`src/rtl/ex_if_pkg.sv`:
```
// Shared types and constants for the elevator controller: FSM states, travel direction,
// bit positions of the hardware control/feedback bytes and the default door dwell.
package ex_if_pkg;

  typedef enum logic [1:0] {
    ST_IDLE      = 2'd0,
    ST_MOVE_UP   = 2'd1,
    ST_MOVE_DOWN = 2'd2,
    ST_DOOR_OPEN = 2'd3
  } state_e;

  // Up encodes as 0 so the status byte reads all-zero straight out of reset.
  typedef enum logic {
    DIR_UP   = 1'b0,
    DIR_DOWN = 1'b1
  } dir_e;

  localparam int MOTOR_UP_BIT   = 0;
  localparam int MOTOR_DOWN_BIT = 1;
  localparam int DOOR_OPEN_BIT  = 2;
  localparam int AT_FLOOR_BIT   = 7;

  localparam int DOOR_CYCLES_DEFAULT = 16;

endpackage

```
`src/rtl/ex_if_elevator_ctrl_if.sv`:
```
// Bundle of software request, hardware control/feedback and status signals of the elevator controller.
interface ex_if_elevator_ctrl_if #(
  parameter int FLOOR_W    = 2,
  parameter int NUM_FLOORS = 4
);

  logic                  sw_req_valid;
  logic [FLOOR_W-1:0]    sw_req_floor;
  logic                  sw_req_ready;
  logic [7:0]            data_from_exHW;
  logic [7:0]            data_to_exHW;
  logic [7:0]            data_to_SW;
  logic [NUM_FLOORS-1:0] pending;

  modport master (
    output sw_req_valid, sw_req_floor, data_from_exHW,
    input  sw_req_ready, data_to_exHW, data_to_SW, pending
  );

  modport slave (
    input  sw_req_valid, sw_req_floor, data_from_exHW,
    output sw_req_ready, data_to_exHW, data_to_SW, pending
  );

endinterface

```
`src/rtl/ex_if_door_timer.sv`:
```
// Door dwell counter: start_i (re)loads the dwell, done_o flags the last open cycle has elapsed.
module ex_if_door_timer
  import ex_if_pkg::*;
#(
  parameter int DOOR_CYCLES = DOOR_CYCLES_DEFAULT
) (
  input  logic clk,
  input  logic rst,
  input  logic start_i,
  output logic done_o
);

  localparam logic [7:0] LOAD = 8'(DOOR_CYCLES - 1);

  logic [7:0] cnt_q, cnt_d;

  // NOTE: cnt_d gets its default first, so no path leaves it unassigned and no latch is inferred.
  always_comb begin
    cnt_d = cnt_q;
    if (start_i) begin
      cnt_d = LOAD;
    end else if (cnt_q != 8'd0) begin
      cnt_d = cnt_q - 8'd1;
    end
  end

  // NOTE: flops use non-blocking assignments so every register samples pre-edge values.
  always_ff @(posedge clk or posedge rst) begin
    if (rst) begin
      cnt_q <= 8'd0;
    end else begin
      cnt_q <= cnt_d;
    end
  end

  assign done_o = (cnt_q == 8'd0);

endmodule

```
`src/rtl/ex_if_elevator_ctrl.sv`:
```
// Elevator controller top: request intake, car FSM and registered motor/door/status outputs.
// Build option EX_IF_STATUS_EN: data_to_SW carries FSM status instead of echoing data_from_exHW.
module ex_if_elevator_ctrl
  import ex_if_pkg::*;
#(
  parameter int FLOOR_W     = 2,
  parameter int NUM_FLOORS  = 4,
  parameter int DOOR_CYCLES = DOOR_CYCLES_DEFAULT
) (
  input  logic                 clk,
  input  logic                 reset,
  ex_if_elevator_ctrl_if.slave bus
);

  localparam int                 SPAN      = 1 << FLOOR_W;
  localparam logic [FLOOR_W-1:0] TOP_FLOOR = FLOOR_W'(NUM_FLOORS - 1);

  state_e                state_q, state_d;
  dir_e                  dir_q, dir_d;
  logic                  err_q, err_d;
  logic [FLOOR_W-1:0]    cur_floor_q, cur_floor_d;
  logic [NUM_FLOORS-1:0] pending_q, pending_d;
  logic [7:0]            exhw_q, exhw_d;
  logic [7:0]            status_q, status_d;

  logic [FLOOR_W-1:0] hw_floor, floor_now;
  logic               at_floor, accept, req_in_range, req_here, set_req;
  logic [SPAN-1:0]    pend_span;
  logic               pend_here, pend_above, pend_below;
  logic               timer_start, timer_done, clear_here;

  assign hw_floor = bus.data_from_exHW[FLOOR_W-1:0];
  assign at_floor = bus.data_from_exHW[AT_FLOOR_BIT];
  // Between floors every decision uses the last floor the car was aligned with.
  assign floor_now = at_floor ? hw_floor : cur_floor_q;

  assign bus.sw_req_ready = ~reset;
  assign accept           = bus.sw_req_valid & bus.sw_req_ready;
  assign req_in_range     = 32'(bus.sw_req_floor) < NUM_FLOORS;
  assign req_here         = req_in_range & (bus.sw_req_floor == floor_now);
  // A call for the floor the door is already open at only extends the dwell.
  assign set_req          = accept & req_in_range & ~((state_q == ST_DOOR_OPEN) & req_here);

  assign pend_span = SPAN'(pending_q);
  assign pend_here = pend_span[floor_now];

  always_comb begin
    pend_above = 1'b0;
    pend_below = 1'b0;
    for (int i = 0; i < NUM_FLOORS; i++) begin
      if (i > int'(floor_now)) pend_above = pend_above | pending_q[i];
      if (i < int'(floor_now)) pend_below = pend_below | pending_q[i];
    end
  end

  always_comb begin
    state_d     = state_q;
    timer_start = 1'b0;
    clear_here  = 1'b0;
    case (state_q)
      ST_IDLE: begin
        if (at_floor && pend_here) begin
          state_d     = ST_DOOR_OPEN;
          timer_start = 1'b1;
          clear_here  = 1'b1;
        end else if (pend_above && pend_below) begin
          state_d = (dir_q == DIR_UP) ? ST_MOVE_UP : ST_MOVE_DOWN;
        end else if (pend_above) begin
          state_d = ST_MOVE_UP;
        end else if (pend_below) begin
          state_d = ST_MOVE_DOWN;
        end
      end
      ST_MOVE_UP: begin
        if (at_floor && pend_here) begin
          state_d     = ST_DOOR_OPEN;
          timer_start = 1'b1;
          clear_here  = 1'b1;
        end else if ((floor_now == TOP_FLOOR) || (at_floor && !pend_above)) begin
          state_d = ST_IDLE;
        end
      end
      ST_MOVE_DOWN: begin
        if (at_floor && pend_here) begin
          state_d     = ST_DOOR_OPEN;
          timer_start = 1'b1;
          clear_here  = 1'b1;
        end else if ((floor_now == '0) || (at_floor && !pend_below)) begin
          state_d = ST_IDLE;
        end
      end
      ST_DOOR_OPEN: begin
        if (accept && req_here) begin
          timer_start = 1'b1;
        end else if (timer_done) begin
          state_d = ST_IDLE;
        end
      end
      default: state_d = ST_IDLE;
    endcase
  end

  always_comb begin
    dir_d = dir_q;
    if (state_d == ST_MOVE_UP) begin
      dir_d = DIR_UP;
    end else if (state_d == ST_MOVE_DOWN) begin
      dir_d = DIR_DOWN;
    end

    err_d       = err_q | (accept & ~req_in_range);
    cur_floor_d = floor_now;

    // Clear is applied after set so a same-cycle request for the served floor is absorbed.
    pending_d = pending_q;
    for (int i = 0; i < NUM_FLOORS; i++) begin
      if (set_req && (int'(bus.sw_req_floor) == i)) pending_d[i] = 1'b1;
      if (clear_here && (int'(floor_now) == i))     pending_d[i] = 1'b0;
    end

    exhw_d                 = 8'h00;
    exhw_d[MOTOR_UP_BIT]   = (state_d == ST_MOVE_UP);
    exhw_d[MOTOR_DOWN_BIT] = (state_d == ST_MOVE_DOWN);
    exhw_d[DOOR_OPEN_BIT]  = (state_d == ST_DOOR_OPEN);

`ifdef EX_IF_STATUS_EN
    status_d = {state_d, dir_d, err_d, 4'(cur_floor_d)};
`else
    status_d = bus.data_from_exHW;
`endif
  end

`ifdef EX_IF_STATUS_EN
  logic unused_hw_bits;
  assign unused_hw_bits = ^bus.data_from_exHW;
`endif

  ex_if_door_timer #(
    .DOOR_CYCLES(DOOR_CYCLES)
  ) u_door_timer (
    .clk    (clk),
    .rst    (reset),
    .start_i(timer_start),
    .done_o (timer_done)
  );

  always_ff @(posedge clk or posedge reset) begin
    if (reset) begin
      state_q     <= ST_IDLE;
      dir_q       <= DIR_UP;
      err_q       <= 1'b0;
      cur_floor_q <= '0;
      pending_q   <= '0;
      exhw_q      <= 8'h00;
      status_q    <= 8'h00;
    end else begin
      state_q     <= state_d;
      dir_q       <= dir_d;
      err_q       <= err_d;
      cur_floor_q <= cur_floor_d;
      pending_q   <= pending_d;
      exhw_q      <= exhw_d;
      status_q    <= status_d;
    end
  end

  assign bus.data_to_exHW = exhw_q;
  assign bus.data_to_SW   = status_q;
  assign bus.pending      = pending_q;

endmodule

```
`src/flat_wrapper.sv`:
```
// flat-port wrapper written by rule: the top's interface ports become plain ports
module ex_if_elevator_ctrl_flat import ex_if_pkg::*;
#(
  parameter int FLOOR_W     = 2,
  parameter int NUM_FLOORS  = 4,
  parameter int DOOR_CYCLES = DOOR_CYCLES_DEFAULT
)
  (clk, reset, bus_sw_req_valid, bus_sw_req_floor, bus_data_from_exHW, bus_sw_req_ready, bus_data_to_exHW, bus_data_to_SW, bus_pending);
  ex_if_elevator_ctrl_if #(.FLOOR_W(FLOOR_W), .NUM_FLOORS(NUM_FLOORS)) bus_i ();
  input  logic clk;
  input  logic reset;
  input wire logic [$bits(bus_i.sw_req_valid)-1:0] bus_sw_req_valid;
  input wire logic [$bits(bus_i.sw_req_floor)-1:0] bus_sw_req_floor;
  input wire logic [$bits(bus_i.data_from_exHW)-1:0] bus_data_from_exHW;
  output wire logic [$bits(bus_i.sw_req_ready)-1:0] bus_sw_req_ready;
  output wire logic [$bits(bus_i.data_to_exHW)-1:0] bus_data_to_exHW;
  output wire logic [$bits(bus_i.data_to_SW)-1:0] bus_data_to_SW;
  output wire logic [$bits(bus_i.pending)-1:0] bus_pending;
  assign bus_i.sw_req_valid = bus_sw_req_valid;
  assign bus_i.sw_req_floor = bus_sw_req_floor;
  assign bus_i.data_from_exHW = bus_data_from_exHW;
  assign bus_sw_req_ready = bus_i.sw_req_ready;
  assign bus_data_to_exHW = bus_i.data_to_exHW;
  assign bus_data_to_SW = bus_i.data_to_SW;
  assign bus_pending = bus_i.pending;
  ex_if_elevator_ctrl #(.FLOOR_W(FLOOR_W), .NUM_FLOORS(NUM_FLOORS), .DOOR_CYCLES(DOOR_CYCLES)) u_core (.clk(clk), .reset(reset), .bus(bus_i));
endmodule
```
`config.mk`:
```
export PLATFORM = ihp-sg13g2
export DESIGN_NAME = ex_if_elevator_ctrl_flat
export DESIGN_NICKNAME = d
export VERILOG_FILES = /design/src/rtl/ex_if_pkg.sv /design/src/rtl/ex_if_elevator_ctrl_if.sv /design/src/rtl/ex_if_door_timer.sv /design/src/rtl/ex_if_elevator_ctrl.sv /design/src/flat_wrapper.sv
export SDC_FILE = /design/constraint.sdc
export NUM_CORES = 1
export LEC_CHECK = 0
export CAP_MARGIN = 20
export CORE_MARGIN = 25
export CORE_UTILIZATION = 54
export DETAILED_ROUTE_END_ITERATION = 10
export DONT_BUFFER_PORTS = 1
export GPL_ROUTABILITY_DRIVEN = 0
export PLACE_DENSITY = 0.75
export SLEW_MARGIN = 10
export SYNTH_ARGS = -nofsm -noshare
export SYNTH_HDL_FRONTEND = slang
export SYNTH_SLANG_ARGS = --single-unit
```
`constraint.sdc`:
```
create_clock -name clk -period 1.5 [get_ports clk]
set_clock_uncertainty 0.2 [all_clocks]
set_input_delay 0.15 -clock clk [delete_from_list [all_inputs] [get_ports clk]]
set_output_delay 0.15 -clock clk [all_outputs]
set_load 0.02 [all_outputs]
```
# Yosys cells after proc, flatten, opt, wreduce, memory -nomap -nowiden
# Cells that the tools add are included.
# word_totals
out_inout_bits	21
regBits	28
word_cells	108
in_bits	13
# op_classes
bitwise	9
n_eq_ne	14
muxes	37
add_sub_neg	1
reduce_logical	30
order_cmp	7
# ops
cell	n
$mux 2	12
$mux 1	20
$eq 2x2->1 const B	9
$mux 8	2
$logic_and 1x1->1	13
$reduce_bool 2->1	6
$eq 2x1->1 const B	4
$logic_not 2->1	4
$logic_not 8->1	1
$pmux 2 s4	1
$reduce_bool 8->1	1
$sub 8x1->8 const B	1
$gt 2x2->1 const A	2
$lt 1x2->1 const A	2
$or 1x1->1	4
$and 1x1->1	3
$lt 2x3->1 const B	1
$reduce_or 3->1	1
$bmux 1 s2	1
$eq 2x2->1	1
$gt 1x2->1 const A	1
$logic_not 1->1	2
$logic_or 1x1->1	2
$lt 2x2->1 const A	1
2 further kinds	3

# Logic depth before layout (Yosys ltp)
# Gate-level depths: netlist of the first run.
# logic_depth
ltp_word	16
ltp_mapped	8
depth_no_buf	7

# Modules after synthesis
# A second synthesis of the first run with hierarchy kept.
# unflattened
cells_unflattened	146
area_unflattened_um2	2560.1
# by_module_without_submodules
module	instances	cells_per_inst	area_each_um2	seq_area_each_um2
ex_if_elevator_ctrl	1	108	1872.4	979.8
ex_if_door_timer	1	38	687.7	391.9

# Worst setup path before layout of the first run
# OpenSTA, ideal clock, no wires.
# synth_path
path_kind	register -> register
startpoint	register u_core.pending_q[0], in the netlist u_core.bus.pending[0]
endpoint	register u_core.dir_q
synth_period_minus_slack_ps	1386
t_arrival_ps	1058
n_path_buf	0
path_slack_ps	114
required_ps	1172
path_stages_with_launch	8
setup_time_ps	128
path_cell_list	dfrbpq_1 nor2b_2 a221oi_1 a21oi_2 nand2b_1 o21ai_1 nand2_2 a22oi_1
# synth_between
elab_chain_len	13
word_cells_on_any_way	24
classes_between	eq/ne (2); mux (14); bitwise (2); reduce/logical (6)
# synth_rtl
item	line_no	rtl
start, declared	ex_if_elevator_ctrl.sv:22	logic [NUM_FLOORS-1:0] pending_q, pending_d;
start signal, assigned	ex_if_elevator_ctrl.sv:161	pending_q <= pending_d;
$mux 1	ex_if_elevator_ctrl.sv:52	if (i < int'(floor_now)) pend_below = pend_below | pending_q[i];
$or 1x1->1	ex_if_elevator_ctrl.sv:52	
$mux 1	ex_if_elevator_ctrl.sv:52	
$or 1x1->1	ex_if_elevator_ctrl.sv:52	
$mux 1	ex_if_elevator_ctrl.sv:52	
$logic_not 1->1	ex_if_elevator_ctrl.sv:88	end else if ((floor_now == '0) || (at_floor && !pend_below)) begin
$logic_and 1x1->1	ex_if_elevator_ctrl.sv:88	
$logic_or 1x1->1	ex_if_elevator_ctrl.sv:88	
$mux 2	ex_if_elevator_ctrl.sv:88	
$mux 2	ex_if_elevator_ctrl.sv:84	if (at_floor && pend_here) begin
$pmux 2 s4 (*)	ex_if_elevator_ctrl.sv:60	case (state_q)
net u_core.state_d[0]	ex_if_elevator_ctrl.sv:18	state_e state_q, state_d;
$eq 2x1->1 or $eq 2x2->1 (tied branches)	ex_if_elevator_ctrl.sv:105, ex_if_elevator_ctrl.sv:107	
$mux 1 or $reduce_bool 2->1 (tied branches)	n/a	
end signal, assigned	ex_if_elevator_ctrl.sv:158	dir_q <= dir_d;
end, declared	ex_if_elevator_ctrl.sv:19	dir_e dir_q, dir_d;
# The timed path passes the listed nets; every way through them passes the cells marked *. The select of a mux whose other input is x is not followed.
# A chain may end at the register's enable or synchronous reset.

# Worst setup path in the final report of the first run
# Ends and elaborated chain as after synthesis.

==> results of run 1 <==
-- power by group through the flow --
stage / Combinational [mW] / Clock, mW / Sequential (mW)
floorplan: 0.389 / 0 / 1.46
global placement: 0.530 / 0 / 1.45
detailed placement: 0.543 / 0 / 1.45
CTS: 0.578 / 0.217 / 1.43
global route: 0.696 / 0.248 / 1.47
finish: 0.619 / 0.207 / 1.45
-- cell usage after synthesis (2+ instances only) --
master | instances | area (sq um)
nor4_1 | 2 | 21.77
buf_1 | 5 | 36.29
inv_1 | 11 | 59.88
nand2_1 | 12 | 87.09
o21ai_1 | 9 | 81.65
nand3b_1 | 3 | 38.10
and4_1 | 3 | 43.55
a221oi_1 | 2 | 29.03
nor2b_1 | 3 | 27.22
a21oi_1 | 8 | 72.58
xnor2_1 | 4 | 58.06
a22oi_1 | 7 | 75.94
nor3_1 | 4 | 36.29
dfrbpq_1 | 28 | 1372
nor2_1 | 15 | 108.9
mux2_1 | 2 | 36.29
nand3_1 | 5 | 45.36
nand4_1 | 3 | 32.66
nand2b_1 | 6 | 54.43
a21oi_2 | 2 | 29.03
and2_1 | 4 | 36.29
a21o_1 | 4 | 50.80
-- final cells by class --
type                       count  share of cell area [%]
clock buffer                   5                   1.538
timing repair buffer          30                   12.62
inverter                      12                   2.277
multi-input combinational    102                   35.63
sequential                    28                   46.71
tie                            5                   1.231
-- through the flow --
stage	cells	hold slack, ns
after floorplan	153	-0.01777
after global placement	157	-0.01741
after detailed placement	157	-0.01746
after CTS	179	0.006692
after global routing	182	0.009800
final	182	0.01381
-- worst min-delay path by stage --
stage,from,to,slack (ns)
final,reset,u_core.state_q[0],0.01
after global routing,bus_data_from_exHW[1],u_core.bus.pending[1],0.01
after CTS,bus_data_from_exHW[1],u_core.bus.pending[1],0.007
after detailed placement,bus_data_from_exHW[6],u_core.bus.data_to_SW[6],-0.02
after global placement,bus_data_from_exHW[5],u_core.bus.data_to_SW[5],-0.02
after floorplan,bus_data_from_exHW[0],u_core.bus.data_to_SW[0],-0.02
-- cells by family (layout without fill, tap and decap cells) --
| group | Yosys count | in the layout | share of synthesized area, % |
|---|---|---|---|
| and+or+nand+nor | 63 | 63 | 22.28 |
| buffers and inverters | 18 | 47 | 5.837 |
| muxes | 3 | 3 | 2.207 |
| other | 1 | 5 | 0.2847 |
| DFF | 28 | 28 | 53.81 |
| AOI/OAI and AO/OA | 32 | 32 | 13.30 |
| xor gates and xnor gates | 4 | 4 | 2.278 |
-- per-layer routing --
layer / vias to the layer above / GRT usage [%]
Metal5: - / 0
Metal3: 60 / 7.702
Metal4: 2 / 0.2991
Metal2: 543 / 14.22
Metal1: 597 / -
-- flip-flops by register name (all words and copies together), names as in the netlist --
| register | cells |
|---|---|
| u_core.bus.data_to_exHW | 3 |
| u_core.cur_floor_q | 2 |
| u_core.u_door_timer.cnt_q | 8 |
| u_core.state_q | 2 |
| u_core.bus.data_to_SW | 8 |
| u_core.dir_q | 1 |
| u_core.bus.pending | 4 |
-- timing repair --
item                       CTS  global route
setup endpoints to repair    0            11
hold endpoints to repair    15             0
gates resized for setup      0             8
setup buffers                0             3
hold buffers                17             0
-- critical path: stages (launching register included) --
cell	delay, ns
dfrbpq_2	0.21
and2_1	0.07
a221oi_1	0.22
a21oi_2	0.15
o21ai_1	0.16
and3_1	0.19
nand2_2	0.08
a22oi_1	0.09
==> flow_summary.yaml, run 1 <==
power_and_ir_drop:
  switchingPower_mw: 0.6511
  comb_power_share_pct: 27.2
  leakagePower_nw: 107.7
  clkPwrFrac_pct: 9.1
  finalPower_mw: 2.273
  p_int_mw: 1.622
  pwr-share-seq_pct: 63.7
  switching_share_pct: 28.65
  ir_drop_mv: 5.189
  p_per_area_nw_per_um2: 770.9
sta:
  fin_crit_ns: 1.504
  maxSlewHeadroom_pct: 91.37
  setup_ws_ns: -0.003539
  tns_ns: -0.004868
  setup_viol: 2
  max_freq_ghz: 0.6651
  rsz0062_at_grt: "yes"
  max_slew.worst_pin.slew_ns: 0.2164
  finalHoldViolCount: 0
  drv_fanout: 0
  finalCritPeriodShare_pct: 100.2
  slew_violations: 0
critical_path:
  start_kind: "flop"
  crit_start: "u_core.bus.pending[0]"
  worstPathArrival_ns: 1.38
  cp_max_fo: 6
  cp-endpoint: "u_core.dir_q"
  end_kind: "flop"
  timing.rr.end: "u_core.dir_q"
  reg2reg_from: "u_core.bus.pending[0]"
  required_ns: 1.38
  setup.worst_path.class: "reg -> reg"
  rr_worst_depth: 7
  r2r_slack_ns: -0.004
synth:
  ys.warnings.count: 1
  seq_area_frac_synth_pct: 53.81
  avgSynthCellArea_sq_um: 17.11
  ys_ff_latch: 28
  syn_inst: 149
  synth_top_flop_cell: "dfrbpq_1"
  syn-cell-area_sq_um: 2549
  synth.distinct_cells: 29
drt:
  drt-total-wl_microns: 5246
  route.detailed.drc: 0
  drtAntennaViolNets: 0
  dr_wl_metal3_microns: 2082
  vias: 1202
  wl_metal2_microns: 2787
  highest_layer: "Metal5"
  drt_iter0_drc: 115
  first_pass_iters: 4
  vias_per_cell: 6.604
  wl_per_cell_microns: 28.82
  wl_metal4_microns: 360
status:
  outcome: "complete, but fails checks"
  violations: "negative setup slack"
grt:
  grt_use_total_pct: 5.354
  grt_max_degree: 13
  overflow: 0
  first_global_vias: 1201
  antenna_found_initial: 0
  grt_pass1_wl_microns: 8200
clocking:
  cts.root.buffer_cell: "buf_2"
  path_clk_slew_ns: 0.08
  cts.sinks: 28
  h-tree-depth: 2
  clockBufferDepth: 2
  cts_tree: "done"
  clk_latency_ns: 0.20
  cts_made_buffers: 5
die:
  fp-row-count: 17
  die_y_microns: 118.7
  dieWidth_microns: 118.7
  ioPinCount: 34
  nWellTaps: 0
  start_util_pct: 58.20
  die_area_sq_um: 14090
  core_sq_um: 4380
finish:
  syn2layout_area_growth_pct: 15.66
  register_area_sq_um: 1377
  multiInputGateArea_sq_um: 1051
  fillCellCount: 212
  drive_gt1_share_pct: 10.44
  final_cell_mix: "25 x dfrbpq_1, 17 x dlygate4sd3_1, 13 x nor2_1, 13 x buf_1, 12 x nand2_1"
  final_common_cell: "dfrbpq_1"
  fin_util_pct: 67.32
  antenna_cells: 0
  final_area_sq_um: 2948
  final_nets: 197
place:
  numPortBuffers: 0
  placed_area_sq_um: 2569
  dp_slack_ns: 0.03810
  dpl.hpwl_microns: 3750
hold_path:
  min_path_type: "in -> async"
run:
  cap_violations: 0
Power figures use the tool's default switching activity.
==> run 2, diff against run 1 <==
--- a/config.mk
+++ b/config.mk
@@ -11,7 +11,7 @@
 export DETAILED_ROUTE_END_ITERATION = 10
 export DONT_BUFFER_PORTS = 1
 export GPL_ROUTABILITY_DRIVEN = 0
-export PLACE_DENSITY = 0.75
+export PLACE_DENSITY_LB_ADDON = 0.3
 export SLEW_MARGIN = 10
 export SYNTH_ARGS = -nofsm -noshare
 export SYNTH_HDL_FRONTEND = slang
==> run 2 against run 1 <==
The run still ends with negative setup slack unresolved. Count of clock-buffer cells in the layout unchanged. Sequential share of layout area decreased by 0.54 points. Register-to-register slack improved by 0.02 ns. Via count increased by 1.6%. Power decreased by 0.19%. Final area increased by 1.3%. Worst setup slack got worse by 0.014 ns. Largest power group unchanged. Highest routed layer is now Metal4.
==> flow_summary.yaml, run 2 (same netlist as run 1, synthesis figures left out) <==
grt:
  first_global_vias: 1209
  antenna_found_initial: 0
  grt_max_degree: 13
  grt_use_total_pct: 5.137
  grt_pass1_wl_microns: 7941
  overflow: 0
critical_path:
  critPathTopFamily: "compound AO/OA/AOI/OAI gates"
  worstPathArrival_ns: 1.39
  path_cells: "dlygate4sd3_1 -> mux2_2 -> a21oi_2 -> o21ai_1 -> a21oi_1 -> o21ai_1 -> o21ai_1 -> a22oi_1"
  cp_max_fo: 6
  max_stage_delay_ns: 0.38
  end_kind: "flop"
  slowest_stage: "dlygate4sd3_1"
  reg2reg_from: "u_core.u_door_timer.cnt_q[1]"
  start_kind: "input pin"
  critPathBufInv: 1
  crit_start: "bus_data_from_exHW[1]"
  setup.worst_path.class: "in -> reg"
  cpMostUsedCell: "o21ai_1"
  required_ns: 1.38
clocking:
  cts_tree: "done"
  path_clk_slew_ns: 0.08
  cts.sinks: 28
  h-tree-depth: 2
  clk_latency_ns: 0.21
  cts_made_buffers: 5
  cts.root.buffer_cell: "buf_2"
  clockBufferDepth: 2
finish:
  antenna_cells: 0
  multiInputGateArea_sq_um: 1060
  fillCellCount: 199
  final_nets: 201
  final_cell_mix: "24 x dfrbpq_1, 17 x buf_1, 16 x dlygate4sd3_1"
  register_area_sq_um: 1379
  drive_gt1_share_pct: 12.37
  final_common_cell: "dfrbpq_1"
  syn2layout_area_growth_pct: 17.15
die:
  fp-row-count: 17
  start_util_pct: 58.20
  core_sq_um: 4380
  nWellTaps: 0
  ioPinCount: 34
  die_y_microns: 118.7
  die_area_sq_um: 14090
  dieWidth_microns: 118.7
drt:
  drtAntennaViolNets: 0
  vias_per_cell: 6.565
  first_pass_iters: 4
  wl_per_cell_microns: 26.68
  vias: 1221
  route.detailed.drc: 0
  drt_iter0_drc: 169
  drt-total-wl_microns: 4962
sta:
  tns_ns: -0.01713
  max_slew.worst_pin.slew_ns: 0.2236
  finalHoldViolCount: 0
  maxSlewHeadroom_pct: 91.08
  fin_crit_ns: 1.517
  max_freq_ghz: 0.6591
  slew_violations: 0
  rsz0062_at_grt: "yes"
  finalCritPeriodShare_pct: 101.1
  setup_viol: 1
  drv_fanout: 0
  setup_ws_ns: -0.01713
place:
  dp_slack_ns: 0.007744
  numPortBuffers: 0
  dpl.hpwl_microns: 3764
status:
  violations: "negative setup slack"
  outcome: "complete, but fails checks"
power_and_ir_drop:
  p_per_area_nw_per_um2: 759.6
  ir_drop_mv: 2.683
  leakagePower_nw: 107.5
run:
  cap_violations: 0
hold_path:
  min_path_type: "in -> reg"
  hold_start: "bus_data_from_exHW[1]"
-- run 2: cell types whose count changed in the layout (fill, tap and decap cells not counted), sizes merged --
cell	before	now
dlygate4sd3	17	16
buf	18	22
dlygate4sd2	0	1
-- run 2: routing by layer --
metal | up-vias | wire [microns] | share of wire, % | GRT usage, %
Metal1 | 606 | - | - | -
Metal2 | 569 | 2665 | 54 | 13.43
Metal3 | 46 | 2042 | 41 | 7.779
Metal4 | 0 | 255 | 5.1 | 0
Metal5 | - | 0 | 0 | 0
-- run 2: layout make-up --
type / count / share of cell area [%]
flip-flops and latches: 28 / 46.17
multi-input cells: 102 / 35.48
repair buffers: 34 / 13.37
inverters: 12 / 2.248
clock buffers: 5 / 1.519
tie cells: 5 / 1.215
-- run 2: path summary, 6_finish.rpt --
check,to,slack (ns),depth (start not counted)
worst min-delay path,u_core.bus.pending[1],0.02,3
worst max register to register,u_core.dir_q,0.02,7
worst min register to register,u_core.u_door_timer.cnt_q[6],0.11,2
max in group asynchronous,u_core.bus.data_to_SW[1],0.43,3
worst max-delay path,u_core.dir_q,-0.02,8
min in group asynchronous,u_core.bus.pending[1],0.37,2
-- run 2: repair_timing --
item,4_1_cts,5_1_grt
hold buffers,16,1
endpoints found under the setup margin,1,15
setup buffers,0,7
endpoints found under the hold margin,16,1
resized for setup,0,13
pin swaps,1,10
-- run 2: power by group --
group,internal (mW),switching (mW)
registers,1.29,0.160
clock network,0.0670,0.136
logic,0.268,0.347
-- run 2: worst reg2reg max path, delay by kind of cell, from the launching register on --
| kind | cells | stage delay, ns |
|---|---|---|
| compound gates | 4 | 0.38 |
| flops | 1 | 0.22 |
| simple gates | 3 | 0.57 |
-- run 2: through the flow --
step	utilization [%]	hold WS [ns]	power [mW]	cells	cell area, sq um
after global placement	58.66	-0.01750	1.984	157	2569
after detailed placement	58.66	-0.01753	2.000	157	2569
after floorplan	-	-0.01777	1.844	153	2578
final	68.19	0.01787	2.269	186	2987
after global routing	68.19	0.01798	2.397	186	2987
after CTS	65.66	0.01074	2.223	178	2876
==> run 3, diff against run 2 <==
==> constraint.sdc (replaced) <==
create_clock -name clk -period 1.89 [get_ports clk]
set_clock_uncertainty 0.2 [all_clocks]
set_input_delay 0.189 -clock clk [delete_from_list [all_inputs] [get_ports clk]]
set_output_delay 0.189 -clock clk [all_outputs]
set_load 0.02 [all_outputs]
==> run 3 against run 2 <==
The run now ends clean. Worst hold slack gained 0.0019 ns. Sequential power shrank 19%. Worst setup slack gained 0.13 ns. Clock power shrank 19%. Power shrank 24%. Cell count shrank 9.7%.
==> flow_summary.yaml, run 3 (same netlist as run 1, synthesis figures left out) <==
power_and_ir_drop:
  p_int_mw: 1.248
  comb_power_share_pct: 22.5
  leakagePower_nw: 115.6
  pwr-share-seq_pct: 68.1
  switching_share_pct: 27.95
  p_per_area_nw_per_um2: 625.5
  ir_drop_mv: 2.882
  switchingPower_mw: 0.4841
  clkPwrFrac_pct: 9.4
  finalPower_mw: 1.732
status:
  outcome: "complete, no violations"
die:
  ioPinCount: 34
  die_area_sq_um: 14090
  dieWidth_microns: 118.7
  nWellTaps: 0
  core_sq_um: 4380
  start_util_pct: 58.20
  die_y_microns: 118.7
  fp-row-count: 17
grt:
  grt_pass1_wl_microns: 7466
  overflow: 0
  first_global_vias: 1147
  grt_max_degree: 12
  grt_use_total_pct: 4.876
  antenna_found_initial: 0
critical_path:
  setup.worst_path.class: "in -> reg"
  slowest_stage: "dlygate4sd3_1"
  critPathTopFamily: "buffers and inverters"
  cpMostUsedCell: "dlygate4sd3_1"
  path_cells: "dlygate4sd3_1 -> mux2_1 -> xnor2_1 -> nor3_1 -> nor4_1 -> dlygate4sd3_1 -> nand2_1 -> a22oi_1"
  required_ns: 1.76
  start_kind: "input pin"
  worstPathArrival_ns: 1.65
  cp_max_fo: 11
  critPathBufInv: 2
  max_stage_delay_ns: 0.41
  end_kind: "flop"
finish:
  final_cell_mix: "28 x dfrbpq_1, 15 x nor2_1, 12 x nand2_1, 12 x dlygate4sd3_1, 11 x inv_1"
  syn2layout_area_growth_pct: 8.612
  instances_no_fill: 168
  fillCellCount: 217
  register_area_sq_um: 1372
  final_common_cell: "dfrbpq_1"
  multiInputGateArea_sq_um: 1022
  drive_gt1_share_pct: 7.143
  final_area_sq_um: 2769
  final_nets: 183
  antenna_cells: 0
drt:
  route.detailed.drc: 0
  first_pass_iters: 4
  wl_per_cell_microns: 27.68
  vias: 1101
  drt-total-wl_microns: 4651
  vias_per_cell: 6.554
  drtAntennaViolNets: 0
  drt_iter0_drc: 165
clocking:
  ctsResizeCount: 0
  cts_made_buffers: 5
  cts_setup_buffers: 0
  cts.root.buffer_cell: "buf_2"
  path_clk_slew_ns: 0.07
  h-tree-depth: 2
  postCtsHoldBufs: 12
  clk_latency_ns: 0.20
  clockBufferDepth: 2
  cts.sinks: 28
  cts_tree: "done"
run:
  cap_violations: 0
place:
  dpl.cell_count: 151
  numPortBuffers: 0
  dpl.hpwl_microns: 3651
  placed_area_sq_um: 2527
sta:
  finalCritPeriodShare_pct: 94.15
  rsz0062_at_grt: "no"
  fin_crit_ns: 1.779
  tns_ns: 0
  drv_fanout: 0
  max_slew.worst_pin.slew_ns: 0.2360
  finalHoldViolCount: 0
  slew_violations: 0
  max_freq_ghz: 0.5620
  setup_viol: 0
  maxSlewHeadroom_pct: 90.59
hold_path:
  min_path_type: "in -> reg"
-- run 3: final timing paths --
path / depth (start not counted) / start / slack, ns / to
hold reg to reg: 2 / u_core.u_door_timer.cnt_q[7] / 0.11 / u_core.u_door_timer.cnt_q[6]
max in group asynchronous: 3 / reset / 0.98 / u_core.u_door_timer.cnt_q[2]
setup reg to reg: 7 / u_core.bus.pending[0] / 0.32 / u_core.dir_q
hold / removal: 2 / bus_data_from_exHW[7] / 0.02 / u_core.bus.pending[1]
setup / recovery: 8 / bus_data_from_exHW[7] / 0.11 / u_core.bus.pending[1]
min in group asynchronous: 1 / reset / 0.07 / u_core.bus.pending[1]
-- run 3: through the flow --
step,utilization [%],worst slack [ns],hold slack [ns]
2_1_floorplan,-,0.5042,0.02123
3_3_place_gp,57.71,0.4165,0.02153
3_5_place_dp,57.71,0.3486,0.02149
4_1_cts,63.21,0.1387,0.01175
5_1_grt,63.21,0.03385,0.01440
6_report,63.21,0.1105,0.01979
-- run 3: metal layers --
| layer | track usage (%) | share of wire [%] | routed length [microns] | vias to the layer above |
|---|---|---|---|---|
| Metal1 | - | - | - | 565 |
| Metal2 | 13.16 | 54 | 2526 | 490 |
| Metal3 | 7.065 | 41 | 1910 | 46 |
| Metal4 | 0 | 4.6 | 214 | 0 |
| Metal5 | 0 | 0 | 0 | - |
-- run 3: layout make-up --
class,instances,share of cell area (%)
flip-flops and latches,28,49.54
repair buffers,16,8.191
clock buffers,5,1.638
multi-input cells,102,36.89
tie cells,5,1.311
inverters,12,2.425
-- run 3: power groups by stage --
| stage | Combinational [mW] | Clock, mW | Sequential (mW) |
|---|---|---|---|
| CTS | 0.387 | 0.171 | 1.18 |
| global placement | 0.354 | 0 | 1.20 |
| floorplan | 0.309 | 0 | 1.16 |
| detailed placement | 0.363 | 0 | 1.20 |
| finish | 0.389 | 0.164 | 1.18 |
| global route | 0.440 | 0.193 | 1.20 |
